$ cat src/rtl/mac_seq_ctrl_pkg.sv
// Shared definitions for the MAC column-array sequencer: FSM state encoding,
// array instruction encodings and the key-load phase length.
package mac_seq_ctrl_pkg;

    typedef enum logic [2:0] {
        ST_IDLE  = 3'd0,
        ST_LOAD  = 3'd1,
        ST_GAP   = 3'd2,
        ST_EXEC  = 3'd3,
        ST_DRAIN = 3'd4,
        ST_FIN   = 3'd5
    } state_t;

    localparam logic [1:0] INST_NOP  = 2'b00;
    localparam logic [1:0] INST_LOAD = 2'b01;
    localparam logic [1:0] INST_EXEC = 2'b10;

    // Key capture runs two cycles longer than the column count.
    function automatic int load_len_f(input int c);
        return c + 2;
    endfunction

endpackage

$ cat src/rtl/mac_seq_issue.sv
// SRAM read issue path: address counter plus the one-cycle instruction delay
// that aligns inst with the data returned by the 1-cycle-latency SRAM.
module mac_seq_issue
    import mac_seq_ctrl_pkg::*;
#(
    parameter int addr_w = 5
) (
    input  logic              clk,
    input  logic              reset,
    input  logic              clr_i,
    input  logic              issue_i,
    input  logic              kind_i,
    output logic              mem_cen_o,
    output logic [addr_w-1:0] mem_addr_o,
    output logic [1:0]        inst_o
);

    logic [addr_w-1:0] addr_q, addr_d;
    logic [1:0]        inst_q, inst_d;

    always_comb begin
        addr_d = addr_q;
        inst_d = INST_NOP;
        if (clr_i) begin
            addr_d = '0;
        end else if (issue_i) begin
            addr_d = addr_q + addr_w'(1);
        end
        if (issue_i) begin
            inst_d = kind_i ? INST_EXEC : INST_LOAD;
        end
    end

    always_ff @(posedge clk) begin
        if (reset) begin
            addr_q <= '0;
            inst_q <= INST_NOP;
        end else begin
            addr_q <= addr_d;
            inst_q <= inst_d;
        end
    end

    assign mem_cen_o  = ~issue_i;
    assign mem_addr_o = addr_q;
    assign inst_o     = inst_q;

endmodule

$ cat src/rtl/mac_seq_ctrl.sv
// Pass sequencer for the MAC column array: key load, gap, query execute with
// output-FIFO backpressure, drain, done. MAC_SEQ_PERF_EN adds the stall counter.
module mac_seq_ctrl
    import mac_seq_ctrl_pkg::*;
#(
    parameter int col    = 8,
    parameter int num_q  = 8,
    parameter int addr_w = 5
) (
    input  logic              clk,
    input  logic              reset,
    input  logic              start,
    input  logic              ofifo_full,
    output logic              mem_cen,
    output logic              mem_sel,
    output logic [addr_w-1:0] mem_addr,
    output logic [1:0]        inst,
    output logic              busy,
    output logic              done,
    output logic [15:0]       stall_cnt
);

    localparam int LOAD_LEN = load_len_f(col);
    localparam int DRN_W    = $clog2(col + 1) + 1;

    state_t             state_q, state_d;
    logic [DRN_W-1:0]   drn_q, drn_d;
    logic               issue, kind, clr;

    always_comb begin
        state_d = state_q;
        drn_d   = drn_q;
        issue   = 1'b0;
        kind    = 1'b0;
        clr     = 1'b0;
        unique case (state_q)
            ST_IDLE: begin
                if (start) begin
                    state_d = ST_LOAD;
                    clr     = 1'b1;
                end
            end
            ST_LOAD: begin
                issue = 1'b1;
                if (mem_addr == addr_w'(LOAD_LEN - 1)) state_d = ST_GAP;
            end
            ST_GAP: begin
                clr     = 1'b1;
                state_d = ST_EXEC;
            end
            ST_EXEC: begin
                kind  = 1'b1;
                drn_d = '0;
                if (!ofifo_full) begin
                    issue = 1'b1;
                    if (mem_addr == addr_w'(num_q - 1)) state_d = ST_DRAIN;
                end
            end
            // Done lands col+2 cycles after the final query issue.
            ST_DRAIN: begin
                drn_d = drn_q + DRN_W'(1);
                if (drn_q == DRN_W'(col)) state_d = ST_FIN;
            end
            ST_FIN:  state_d = ST_IDLE;
            default: state_d = ST_IDLE;
        endcase
    end

    always_ff @(posedge clk) begin
        if (reset) begin
            state_q <= ST_IDLE;
            drn_q   <= '0;
        end else begin
            state_q <= state_d;
            drn_q   <= drn_d;
        end
    end

    mac_seq_issue #(
        .addr_w (addr_w)
    ) u_issue (
        .clk        (clk),
        .reset      (reset),
        .clr_i      (clr),
        .issue_i    (issue),
        .kind_i     (kind),
        .mem_cen_o  (mem_cen),
        .mem_addr_o (mem_addr),
        .inst_o     (inst)
    );

    assign mem_sel = kind;
    assign busy    = (state_q != ST_IDLE);
    assign done    = (state_q == ST_FIN);

`ifdef MAC_SEQ_PERF_EN
    logic [15:0] stall_q;

    always_ff @(posedge clk) begin
        if (reset) begin
            stall_q <= '0;
        end else if (state_q == ST_IDLE && start) begin
            stall_q <= '0;
        end else if (state_q == ST_EXEC && ofifo_full && stall_q != 16'hFFFF) begin
            stall_q <= stall_q + 16'd1;
        end
    end

    assign stall_cnt = stall_q;
`else
    assign stall_cnt = '0;
`endif

endmodule

$ cat config.mk
export PLATFORM = ihp-sg13g2
export DESIGN_NAME = mac_seq_ctrl
export DESIGN_NICKNAME = d
export VERILOG_FILES = /design/src/rtl/mac_seq_ctrl_pkg.sv /design/src/rtl/mac_seq_issue.sv /design/src/rtl/mac_seq_ctrl.sv
export SDC_FILE = /design/constraint.sdc
export NUM_CORES = 1
export LEC_CHECK = 0
export CORE_MARGIN = 22
export CORE_UTILIZATION = 40
export DETAILED_ROUTE_END_ITERATION = 6
export DONT_BUFFER_PORTS = 1
export GPL_TIMING_DRIVEN = 0
export MAX_ROUTING_LAYER = Metal4
export PLACE_DENSITY = 0.57
export SLEW_MARGIN = 20
export SYNTH_ARGS = -nofsm -noshare
export SYNTH_HDL_FRONTEND = slang
export SYNTH_HIERARCHICAL = 1
export SYNTH_SLANG_ARGS = --single-unit
$ cat constraint.sdc
create_clock -name clk -period 1.5 [get_ports clk]
set_input_delay 0.15 -clock clk [delete_from_list [all_inputs] [get_ports clk]]
set_output_delay 0.15 -clock clk [all_outputs]
set_load 0.02 [all_outputs]
After elaboration in Yosys (flattened, before gate mapping). Cells that the tools add are included.

Register bits: 15. Latch bits: 0. Memory bits (writable): 0. Memory bits (read-only): 0. Input port bits: 4. Output and inout port bits: 27. Logic and storage cells: 39. Memories: 0.

$add $sub $neg: 2. $mul: 0. Div/mod/pow operators: 0. $lt $le $gt $ge: 0. Equal/unequal tests: 13. Shifts and indexed selects: 0. Mux-type cells: 13. Bitwise logic cells: 1. Reductions and logical operators: 6.

Operator list (count): two-way mux 3 bit (5); one-hot mux 3 bit (5 select lines) (1); adder 5 x 1 -> 5 bit, second input constant (2); equality test 5 x 4 -> 1 bit, second input constant (2); inequality test 2 bit, second input constant (5); one-hot mux 5 bit (2 select lines) (1); equality test 3 x 2 -> 1 bit, second input constant (2); equality test 3 bit, second input constant (2); equality test 5 x 3 -> 1 bit, second input constant (1); AND reduction 5 bit (1); one-hot mux 1 bit (2 select lines) (2); OR reduction 2 bit (2); equality test 3 x 1 -> 1 bit, second input constant (1); logical NOT 3 bit (1); two-way mux 1 bit (3); nonzero test 3 bit (1); two-way mux 2 bit (1); nonzero test 2 bit (1); inverter 1 bit (1).

Longest topological paths before layout. Gate-level depths: netlist of the first run.

Depth in word-level cells: 4. Depth in mapped cells: 6. Depth with buffers taken out: 5.

Modules after synthesis. The synthesis of the first run kept the hierarchy.

By module, submodules not included: mac_seq_ctrl (times used 1, cells an instance 88, area an instance 1099.5 µm², sequential area each 391.9 µm²); mac_seq_issue (times used 1, cells an instance 28, area an instance 538.9 µm², sequential area each 342.9 µm²).

Least setup slack after synthesis of the first run. OpenSTA, ideal clock, no wires.

Path type: register to register. Start: register state_q[2]. End: register u_issue.addr_q[4] (netlist: u_issue/mem_addr_o[4]). Setup time: 124 ps. Data arrival time: 994 ps. Required time: 1376 ps. Setup slack: 381 ps. Stages on the path, launching flop included: 6. Buffers on the path: 0. Clock period less this slack: 1119 ps. Cells stage by stage: dfrbpq_1 -> nand2b_1 -> a21oi_1 -> nand4_1 -> or3_1 -> a21oi_1.

Elaborated cells between the ends (all ways): 7. Classes of those cells: eq/ne (3); mux (2); reduce/logical (2).

RTL lines: start, declared (line mac_seq_ctrl.sv:26) `state_t state_q, state_d;`; start signal, assigned (line mac_seq_ctrl.sv:74) `state_q <= state_d;`; equality test 3 x 2 -> 1 bit or equality test 3 x 1 -> 1 bit (tied branches) (line mac_seq_ctrl.sv:36) `unique case (state_q)`; one-hot mux 1 bit (2 select lines) * (line mac_seq_ctrl.sv:36); via issue (line mac_seq_ctrl.sv:28) `logic issue, kind, clr;`; end signal, assigned (line mac_seq_issue.sv:39) `addr_q <= addr_d;`; end, declared (line mac_seq_issue.sv:18) `logic [addr_w-1:0] addr_q, addr_d;`.

The timed path passes the listed nets; every way through them passes the cells marked *. A chain may end at the register's enable or synchronous reset.

Worst setup path in the final report of the first run. Ends and elaborated chain as after synthesis.

==> results.sh, run 1 <==
export IMPL_status="complete, no violations"
export IMPL_cts_root_buf="buf_2"
export IMPL_relSlewSlack_pct=87.5
export IMPL_fillerInstances=243
export IMPL_ys_seq_area_share_pct=44.9
export IMPL_p_per_area_mw_per_mm2=425
export IMPL_dpl_hpwl_mm=2.54
export IMPL_crit_chain="buf_1, nand2b_2, a21oi_2, nand4_1, or3_1, a21oi_1"
export IMPL_final_nets=160
export IMPL_worst_setup_path_type="flop to flop"
export IMPL_setup_viol=0
export IMPL_clk_latency_ns=0.19
export IMPL_rows=16
export IMPL_slew_viol_final=0
export IMPL_synth_area_mux_share_pct=1.11
export IMPL_grt_pass1_vias=741
export IMPL_synthSimpleGateAreaFrac_pct=26.0
export IMPL_start_util_pct=42.4
export IMPL_drtAntennaViolNets=0
export IMPL_grt_setup_unrepaired="false"
export IMPL_place_inst=147
export IMPL_numCtsBuffers=5
export IMPL_ctsHtreeMaxLevel=2
export IMPL_n_tap_cell=0
export IMPL_finalCriticalPeriod_ns=1.28
export IMPL_dieArea_mm2=0.0117
export IMPL_worstPathArrival_ns=1.34
export IMPL_drt_pass1_iterations=4
export IMPL_drcViolationCount=0
export IMPL_die_h_um=108
export IMPL_drt_wl_total_mm=3.18
export IMPL_yosysWarnings=4
export IMPL_cts_tree="built"
export IMPL_synth_xor_area_share_pct=5.32
export IMPL_track_usage_pct=5.54
export IMPL_vias=744
export IMPL_synth_area_per_cell_um2=14.1
export IMPL_grt_max_degree=9
export IMPL_holdWs_ns=0.0829
export IMPL_syn_area_mm2=0.00164
export IMPL_drv_fanout=0
export IMPL_routedWlPerCell_um=20.5
export IMPL_ios=31
export IMPL_synth_seq_cells=15
export IMPL_syn_inst=116
export IMPL_cp_slowest_cell="nand2b_2"
export IMPL_maxCapViolCount=0
export IMPL_finish_instance_area_mm2=0.00196
export IMPL_end_kind="flop"
export IMPL_hold_path_class="input port to flop"
export IMPL_overflow=0
export IMPL_worst_pin_slew_ns=0.314
export IMPL_ir_drop_mv=4.69
export IMPL_place_area_mm2=0.00186
export IMPL_crit_fanout=8
export IMPL_tns_ns=0
export IMPL_post_layout_total_power_uw=832
export IMPL_vias_per_cell=4.80
export IMPL_clockBufferDepth=2
export IMPL_fmax_mhz=780
export IMPL_gp_congestion=0.648
export IMPL_required_ns=1.56
export IMPL_io_buffer_count=0
export IMPL_diodes=0
export IMPL_period_share_pct=85.5
export IMPL_fin_skew_ns=0.00372
export IMPL_area_delta_synth_final_pct=19.5
export IMPL_drt_iter0_drc=30
export IMPL_clk_pin_slew_ns=0.05
export IMPL_clock_sinks=15
export IMPL_critical_path_max_stage_delay_ns=0.21
export IMPL_hold_violations=0
export IMPL_start_kind="flop"
export IMPL_dieWidth_um=108
export IMPL_grt_antenna_before_repair=0
export IMPL_core_area_mm2=0.00386
export IMPL_synth_cell_types=26
export IMPL_synth_compound_area_share_pct=11.1
export IMPL_drive_above_1_share_pct=5.81
export IMPL_grt_pass1_wl_mm=4.95
export IMPL_synth_comb_area_leader="simple AND/OR/NAND/NOR gates"
export IMPL_layout_cells_non_filler=155
export IMPL_total_leakage_power_uw=0.122
export IMPL_cts_setup_buffers=0
## per-stage QoR
step | setup WS, ns | util, %
6_report | 0.218 | 50.7
5_1_grt | 0.0890 | 50.7
3_5_place_dp | 0.0718 | 48.3
3_3_place_gp | 0.157 | 47.7
2_1_floorplan | 0.381 | -
4_1_cts | 0.0470 | 49.6
## final timing paths
kind	slack (ns)	depth (start not counted)	endpoint	startpoint
worst max-delay path	0.22	6	u_issue/mem_addr_o[4]	state_q[2]
worst min-delay path	0.08	3	drn_q[3]	reset
worst min register to register	0.34	2	drn_q[1]	drn_q[1]
worst max register to register	0.22	6	u_issue/mem_addr_o[4]	state_q[2]
## Yosys cell counts, drive strengths merged
cell,instances,share of area (%)
a21oi,9,5.0
mux2,1,1.1
tielo,1,0.44
or2,2,1.1
a21o,2,1.6
nand4,6,4.0
and2,4,2.2
inv,8,2.7
a221oi,2,1.8
nor4,1,0.66
nor3,4,2.2
nand2,6,2.7
xnor2,4,3.5
xor2,2,1.8
nand2b,4,2.2
or3,1,0.78
nor2,12,5.3
o21ai,5,2.8
nand3b,1,0.78
nand3,2,1.1
buf,17,7.6
dfrbpq,15,45
nor2b,5,3.0
tiehi,2,0.89
## registers in the layout, summed over array words and instances (netlist names)
register            flops
drn_q                   5
u_issue/mem_addr_o      5
state_q                 3
u_issue/inst_o          2
## logic make-up after synthesis
family / Yosys count
other: 3
and+or+nand+nor: 48
muxes: 1
AOI/OAI and AO/OA: 18
xor gates and xnor gates: 6
buffers and inverters: 25
DFF: 15
## power breakdown
group | switching [uW] | internal [uW]
Clock | 89.8 | 67.7
Combinational | 70.7 | 39.7
Sequential | 9.83 | 554
Total | 170 | 661
## cells in the final DEF (no fill, tap or decap)
master         synthesis  layout
a21o_1                 2       2
a21oi_1                9       8
a21oi_2                0       1
a221oi_1               2       2
and2_1                 4       4
buf_1                 16      19
buf_2                  1       6
dfrbpq_1              15      15
dlygate4sd3_1          0       2
inv_1                  8       9
mux2_1                 1       1
nand2_1                6       6
nand2b_1               4       3
nand2b_2               0       1
nand3_1                2       2
nand3b_1               1       1
nand4_1                6       6
nor2_1                12      12
nor2b_1                4       4
nor2b_2                1       1
nor3_1                 4       4
nor4_1                 1       1
o21ai_1                5       5
or2_1                  2       2
or3_1                  1       1
tiehi                  2      15
tielo                  1      16
xnor2_1                4       4
xor2_1                 2       2
## cell type report
cell class,instances,area (um2),area share (%)
plain buffers,17,125,6.39
clock buffers,5,45.4,2.32
clock inverters,1,5.44,0.278
inverters,8,43.5,2.22
multi-input cells,73,724,37.0
flip-flops and latches,15,735,37.5
tie cells,31,225,11.5
repair buffers,5,54.4,2.78
## layer usage
| layer | vias to the layer above | track usage, % | routed length [um] |
|---|---|---|---|
| Metal1 | 428 | - | - |
| Metal2 | 310 | 9.17 | 1550 |
| Metal3 | 6 | 6.95 | 1600 |
| Metal4 | 0 | 0 | 36 |
| Metal5 | - | - | 0 |
## critical path: cells and delay by family (launching register included)
family / cells / cell delay, ns
and+or+nand+nor: 3 / 0.61
DFF: 1 / 0.20
AOI/OAI and AO/OA: 2 / 0.22
buffers and inverters: 1 / 0.14
## repair_timing
action                                 CTS  global route
endpoints found under the hold margin    0             4
hold buffers                             0             2
gates resized for setup                  0             2
setup endpoints to repair                0             3
(Power assumes the default switching activity.)
==> run 2: changes to the inputs <==
--- a/config.mk
+++ b/config.mk
@@ -5,6 +5,7 @@
 export SDC_FILE = /design/constraint.sdc
 export NUM_CORES = 1
 export LEC_CHECK = 0
+export ABC_AREA = 1
 export CORE_MARGIN = 22
 export CORE_UTILIZATION = 40
 export DETAILED_ROUTE_END_ITERATION = 6
@@ -15,5 +16,4 @@
 export SLEW_MARGIN = 20
 export SYNTH_ARGS = -nofsm -noshare
 export SYNTH_HDL_FRONTEND = slang
-export SYNTH_HIERARCHICAL = 1
 export SYNTH_SLANG_ARGS = --single-unit
==> results.sh, run 2 <==
export IMPL_numCtsBuffers=5
export IMPL_grt_antenna_before_repair=0
export IMPL_n_tap_cell=0
export IMPL_core_area_mm2=0.00380
export IMPL_maxCapViolCount=0
export IMPL_tns_ns=0
export IMPL_cts_tree="built"
export IMPL_relSlewSlack_pct=90.0
export IMPL_overflow=0
export IMPL_fmax_mhz=948
export IMPL_drt_iter0_drc=44
export IMPL_syn_inst=115
export IMPL_layout_cells_non_filler=152
export IMPL_worstPathArrival_ns=1.11
export IMPL_worst_pin_slew_ns=0.250
export IMPL_dieWidth_um=107
export IMPL_grt_setup_unrepaired="false"
export IMPL_wl_metal4_um=11
export IMPL_dp_slack_ns=0.459
export IMPL_synth_flop_cell="dfrbpq_1"
export IMPL_metal3WireLength_mm=1.44
export IMPL_vias_per_cell=4.79
export IMPL_cts_root_buf="buf_2"
export IMPL_gp_congestion=0.627
export IMPL_synth_cell_types=26
export IMPL_clk_latency_ns=0.18
export IMPL_clk_pin_slew_ns=0.06
export IMPL_drive_above_1_share_pct=11.2
export IMPL_ctsHtreeMaxLevel=2
export IMPL_diodes=0
export IMPL_area_delta_synth_final_pct=18.5
export IMPL_clock_sinks=15
export IMPL_yosysWarnings=1
export IMPL_start_kind="flop"
export IMPL_synth_area_per_cell_um2=13.8
export IMPL_ios=31
export IMPL_metal2_length_mm=1.49
export IMPL_clockBufferDepth=2
export IMPL_drt_pass1_iterations=4
export IMPL_synth_top_area_share_pct=46.3
export IMPL_worst_setup_path_type="flop to flop"
export IMPL_grt_pass1_wl_mm=4.67
export IMPL_top_layer_used="Metal4"
export IMPL_fin_skew_ns=0.0126
export IMPL_drtAntennaViolNets=0
export IMPL_drt_wl_total_mm=2.95
export IMPL_rows=16
export IMPL_layout_common_cells="buf_1, tielo, dfrbpq_1, tiehi, nor2_1"
export IMPL_synth_seq_cells=15
export IMPL_total_leakage_power_uw=0.125
export IMPL_hold_violations=0
export IMPL_ys_top_cells_by_count="buf_1, dfrbpq_1, nor2_1"
export IMPL_syn_area_mm2=0.00159
export IMPL_grt_max_degree=9
export IMPL_hold_path_class="input port to flop"
export IMPL_drv_fanout=0
export IMPL_io_buffer_count=0
export IMPL_start_util_pct=41.7
export IMPL_place_inst=144
export IMPL_cts_resized_gates=0
export IMPL_ir_drop_mv=6.61
export IMPL_cts_setup_buffers=0
export IMPL_end_kind="flop"
export IMPL_required_ns=1.55
export IMPL_worst_slack_ns=0.445
export IMPL_drcViolationCount=0
export IMPL_synth_area_leader_cell="dfrbpq_1"
export IMPL_vias=728
export IMPL_synthTopCellsByArea="dfrbpq_1, buf_1, nor2_1, a21oi_1, nand2_1"
export IMPL_grt_pass1_vias=760
export IMPL_ys_seq_area_share_pct=46.3
export IMPL_dpl_hpwl_mm=2.35
export IMPL_slew_viol_final=0
export IMPL_yosysMostFrequentCell="buf_1"
export IMPL_setup_viol=0
export IMPL_p_per_area_mw_per_mm2=605
export IMPL_die_h_um=107
export IMPL_status="complete, no violations"
export IMPL_final_nets=157
export IMPL_dieArea_mm2=0.0114
export IMPL_track_usage_pct=5.56
export IMPL_routedWlPerCell_um=19.4
export IMPL_cts_hold_buf=0
export IMPL_period_share_pct=70.3
export IMPL_finalCriticalPeriod_ns=1.05
export IMPL_crit_fanout=7
==> run 2: per-layer routing <==
metal	vias to the layer above	global-route usage, %
Metal2	310	9.58
Metal3	6	6.69
Metal4	0	0
Metal5	-	-
Metal1	412	-
==> run 2: critical path, stage by stage (launching register included) <==
cell and delay (ns):
dfrbpq_1 0.28, inv_4 0.08, nor2_2 0.16, nor2b_1 0.18, nor2_2 0.08, nand3_1 0.04
nor2b_1 0.11
==> run 2: logic make-up (layout without fill, tap and decap cells) <==
family                 count (synthesis)  in the layout  share of synthesized area [%]
AND/OR/NAND/NOR                       55             55                           31.2
other                                  2             31                          0.914
buffers and inverters                 28             36                           12.3
flip-flops                            15             15                           46.3
AO/OA/AOI/OAI                         15             15                           9.26
==> run 2: final cells by class <==
cell class,instances,area (um2)
Timing Repair Buffer,2,32.7
Multi-Input combinational cell,70,642
Inverter,12,79.8
Clock inverter,1,5.44
Buffer,16,116
Tie cell,31,225
Sequential cell,15,735
Clock buffer,5,45.4
Fill cell,233,1920
==> run 2: metrics by stage <==
step	power [uW]	hold slack [ns]	util (%)	cell area, um2
floorplan	922	0.203	-	1800
global placement	980	0.209	47.3	1800
detailed placement	983	0.208	47.3	1800
CTS	1140	0.00462	48.6	1850
global route	1220	0.00449	49.5	1880
finish	1140	0.0241	49.5	1880
==> run 2: worst paths after layout <==
kind,from,slack (ns),cells past startpoint,end
worst max-delay path,state_q[1],0.45,6,state_q[2]
worst min-delay path,reset,0.02,1,drn_q[3]
worst max register to register,state_q[1],0.45,6,state_q[2]
worst min register to register,drn_q[4],0.29,1,drn_q[4]
==> run 2: power breakdown <==
group          switching [uW]  internal [uW]
Sequential               54.9            618
Clock                    90.3           67.8
Combinational             204            103
==> run 3: changes to the inputs <==
==> constraint.sdc (replaced) <==
create_clock -name clk -period 1 [get_ports clk]
set_input_delay 0.1 -clock clk [delete_from_list [all_inputs] [get_ports clk]]
set_output_delay 0.1 -clock clk [all_outputs]
set_load 0.02 [all_outputs]
==> results.sh, run 3 (synthesis results as in run 2) <==
export IMPL_worst_setup_path_type="flop to flop"
export IMPL_dp_slack_ns=-0.0412
export IMPL_diodes=0
export IMPL_reg2reg_slack_ns=0.03
export IMPL_worstHoldPathCells=3
export IMPL_drt_iter0_drc=46
export IMPL_metal2_length_mm=1.49
export IMPL_total_leakage_power_uw=0.121
export IMPL_grt_pass1_vias=774
export IMPL_clock_sinks=15
export IMPL_clockBufferDepth=2
export IMPL_min_delay_start="reset"
export IMPL_setup_viol=0
export IMPL_end_kind="flop"
export IMPL_ios=31
export IMPL_cts_root_buf="buf_2"
export IMPL_gp_congestion=0.627
export IMPL_required_ns=1.06
export IMPL_finish_utilization_pct=51.2
export IMPL_die_h_um=107
export IMPL_crit_fanout=7
export IMPL_final_nets=164
export IMPL_layout_common_cells="buf_1, tielo, tiehi"
export IMPL_grt_antenna_before_repair=0
export IMPL_clk_latency_ns=0.19
export IMPL_final_common_cell="buf_1"
export IMPL_wl_metal4_um=49
export IMPL_track_usage_pct=5.70
export IMPL_vias=761
export IMPL_rows=16
export IMPL_worst_pin_slew_ns=0.218
export IMPL_rr_worst_depth=6
export IMPL_status="complete, no violations"
export IMPL_drt_pass1_iterations=4
export IMPL_worstPathArrival_ns=1.03
export IMPL_metal3WireLength_mm=1.46
export IMPL_dpl_hpwl_mm=2.35
export IMPL_ctsHtreeMaxLevel=2
export IMPL_slew_viol_final=0
export IMPL_drv_fanout=0
export IMPL_period_share_pct=97.0
export IMPL_ir_drop_mv=11.2
export IMPL_r2r_start="state_q[0]"
export IMPL_overflow=0
export IMPL_finalCriticalPeriod_ns=0.970
export IMPL_grt_pass1_wl_mm=4.80
export IMPL_grt_setup_unrepaired="true"
export IMPL_core_area_mm2=0.00380
export IMPL_r2r_end="state_q[2]"
export IMPL_tns_ns=0
export IMPL_dieWidth_um=107
export IMPL_dieArea_mm2=0.0114
export IMPL_layout_cells_non_filler=159
export IMPL_numCtsBuffers=5
export IMPL_drive_above_1_share_pct=16.4
export IMPL_p_per_area_mw_per_mm2=913
export IMPL_hold_path_class="input port to flop"
export IMPL_drcViolationCount=0
export IMPL_hold_violations=0
export IMPL_drtAntennaViolNets=0
export IMPL_start_kind="flop"
export IMPL_io_buffer_count=0
export IMPL_maxCapViolCount=0
export IMPL_start_util_pct=41.7
export IMPL_relSlewSlack_pct=91.3
export IMPL_vias_per_cell=4.79
export IMPL_cts_tree="built"
export IMPL_drt_wl_total_mm=3.00
export IMPL_grt_max_degree=9
export IMPL_clk_pin_slew_ns=0.06
export IMPL_place_inst=144
export IMPL_worst_slack_ns=0.0302
export IMPL_routedWlPerCell_um=18.9
export IMPL_fin_skew_ns=0.0129
export IMPL_holdPathEnd="drn_q[0]"
export IMPL_fmax_mhz=1030
export IMPL_area_delta_synth_final_pct=22.6
export IMPL_post_layout_total_power_uw=1780
export IMPL_n_tap_cell=0
-- run 3: cell count changes in the layout (fill, tap and decap cells not counted), moves of 2 or more --
cell	previous run	this run
dfrbpq_1	15	8
nor2b_1	3	1
buf_1	16	24
dfrbpq_2	0	7
nor2b_2	1	3
-- run 3: worst max path at each step --
stage | from | to | slack [ns] | depth (start not counted)
4_1_cts | state_q[2] | state_q[2] | 0.02 | 7
6_report | state_q[0] | state_q[2] | 0.03 | 6
2_1_floorplan | state_q[0] | state_q[2] | 0.11 | 6
3_3_place_gp | state_q[1] | state_q[2] | -0.04 | 6
5_1_grt | state_q[0] | state_q[2] | -0.06 | 7
3_5_place_dp | state_q[1] | state_q[2] | -0.04 | 6
-- run 3: final cells by class --
| cell class | count | area [um2] |
|---|---|---|
| clock inverters | 1 | 5.44 |
| repair buffers | 9 | 74.4 |
| clock buffers | 5 | 45.4 |
| plain buffers | 16 | 116 |
| tie cells | 31 | 225 |
| inverters | 12 | 83.5 |
| flip-flops and latches | 15 | 748 |
| multi-input cells | 70 | 650 |
| fillers | 233 | 1860 |
-- run 3: metrics by stage --
| stage | cell area (um2) | hold WS [ns] |
|---|---|---|
| detailed placement | 1800 | 0.158 |
| global route | 1950 | 0.0839 |
| floorplan | 1800 | 0.153 |
| CTS | 1880 | 0.0660 |
| finish | 1950 | 0.0732 |
| global placement | 1800 | 0.159 |
-- run 3: power by group --
group	internal, uW	switching (uW)	total, uW
Clock	102	135	237
Combinational	194	327	521
Sequential	939	80.5	1020
-- run 3: worst max-delay path, cell delays in order, from the launching register on --
cell	delay, ns
dfrbpq_2	0.21
buf_1	0.09
nor3_2	0.21
nand2_1	0.09
nor2b_2	0.10
nand3_1	0.04
nor2b_2	0.10
-- run 3: what timing repair did --
item                                   4_1_cts  5_1_grt
pin swaps                                    2        4
resized for setup                            4        6
endpoints found under the hold margin        7        0
setup buffers                                1        7
setup endpoints to repair                    3        6
hold buffers                                 1        0
-- run 3: metal layers --
metal | up-vias | share of wire, % | global-route usage (%)
Metal1 | 428 | - | -
Metal2 | 321 | 50 | 10.0
Metal3 | 12 | 49 | 6.72
Metal4 | 0 | 1.6 | 0
Metal5 | - | 0 | -
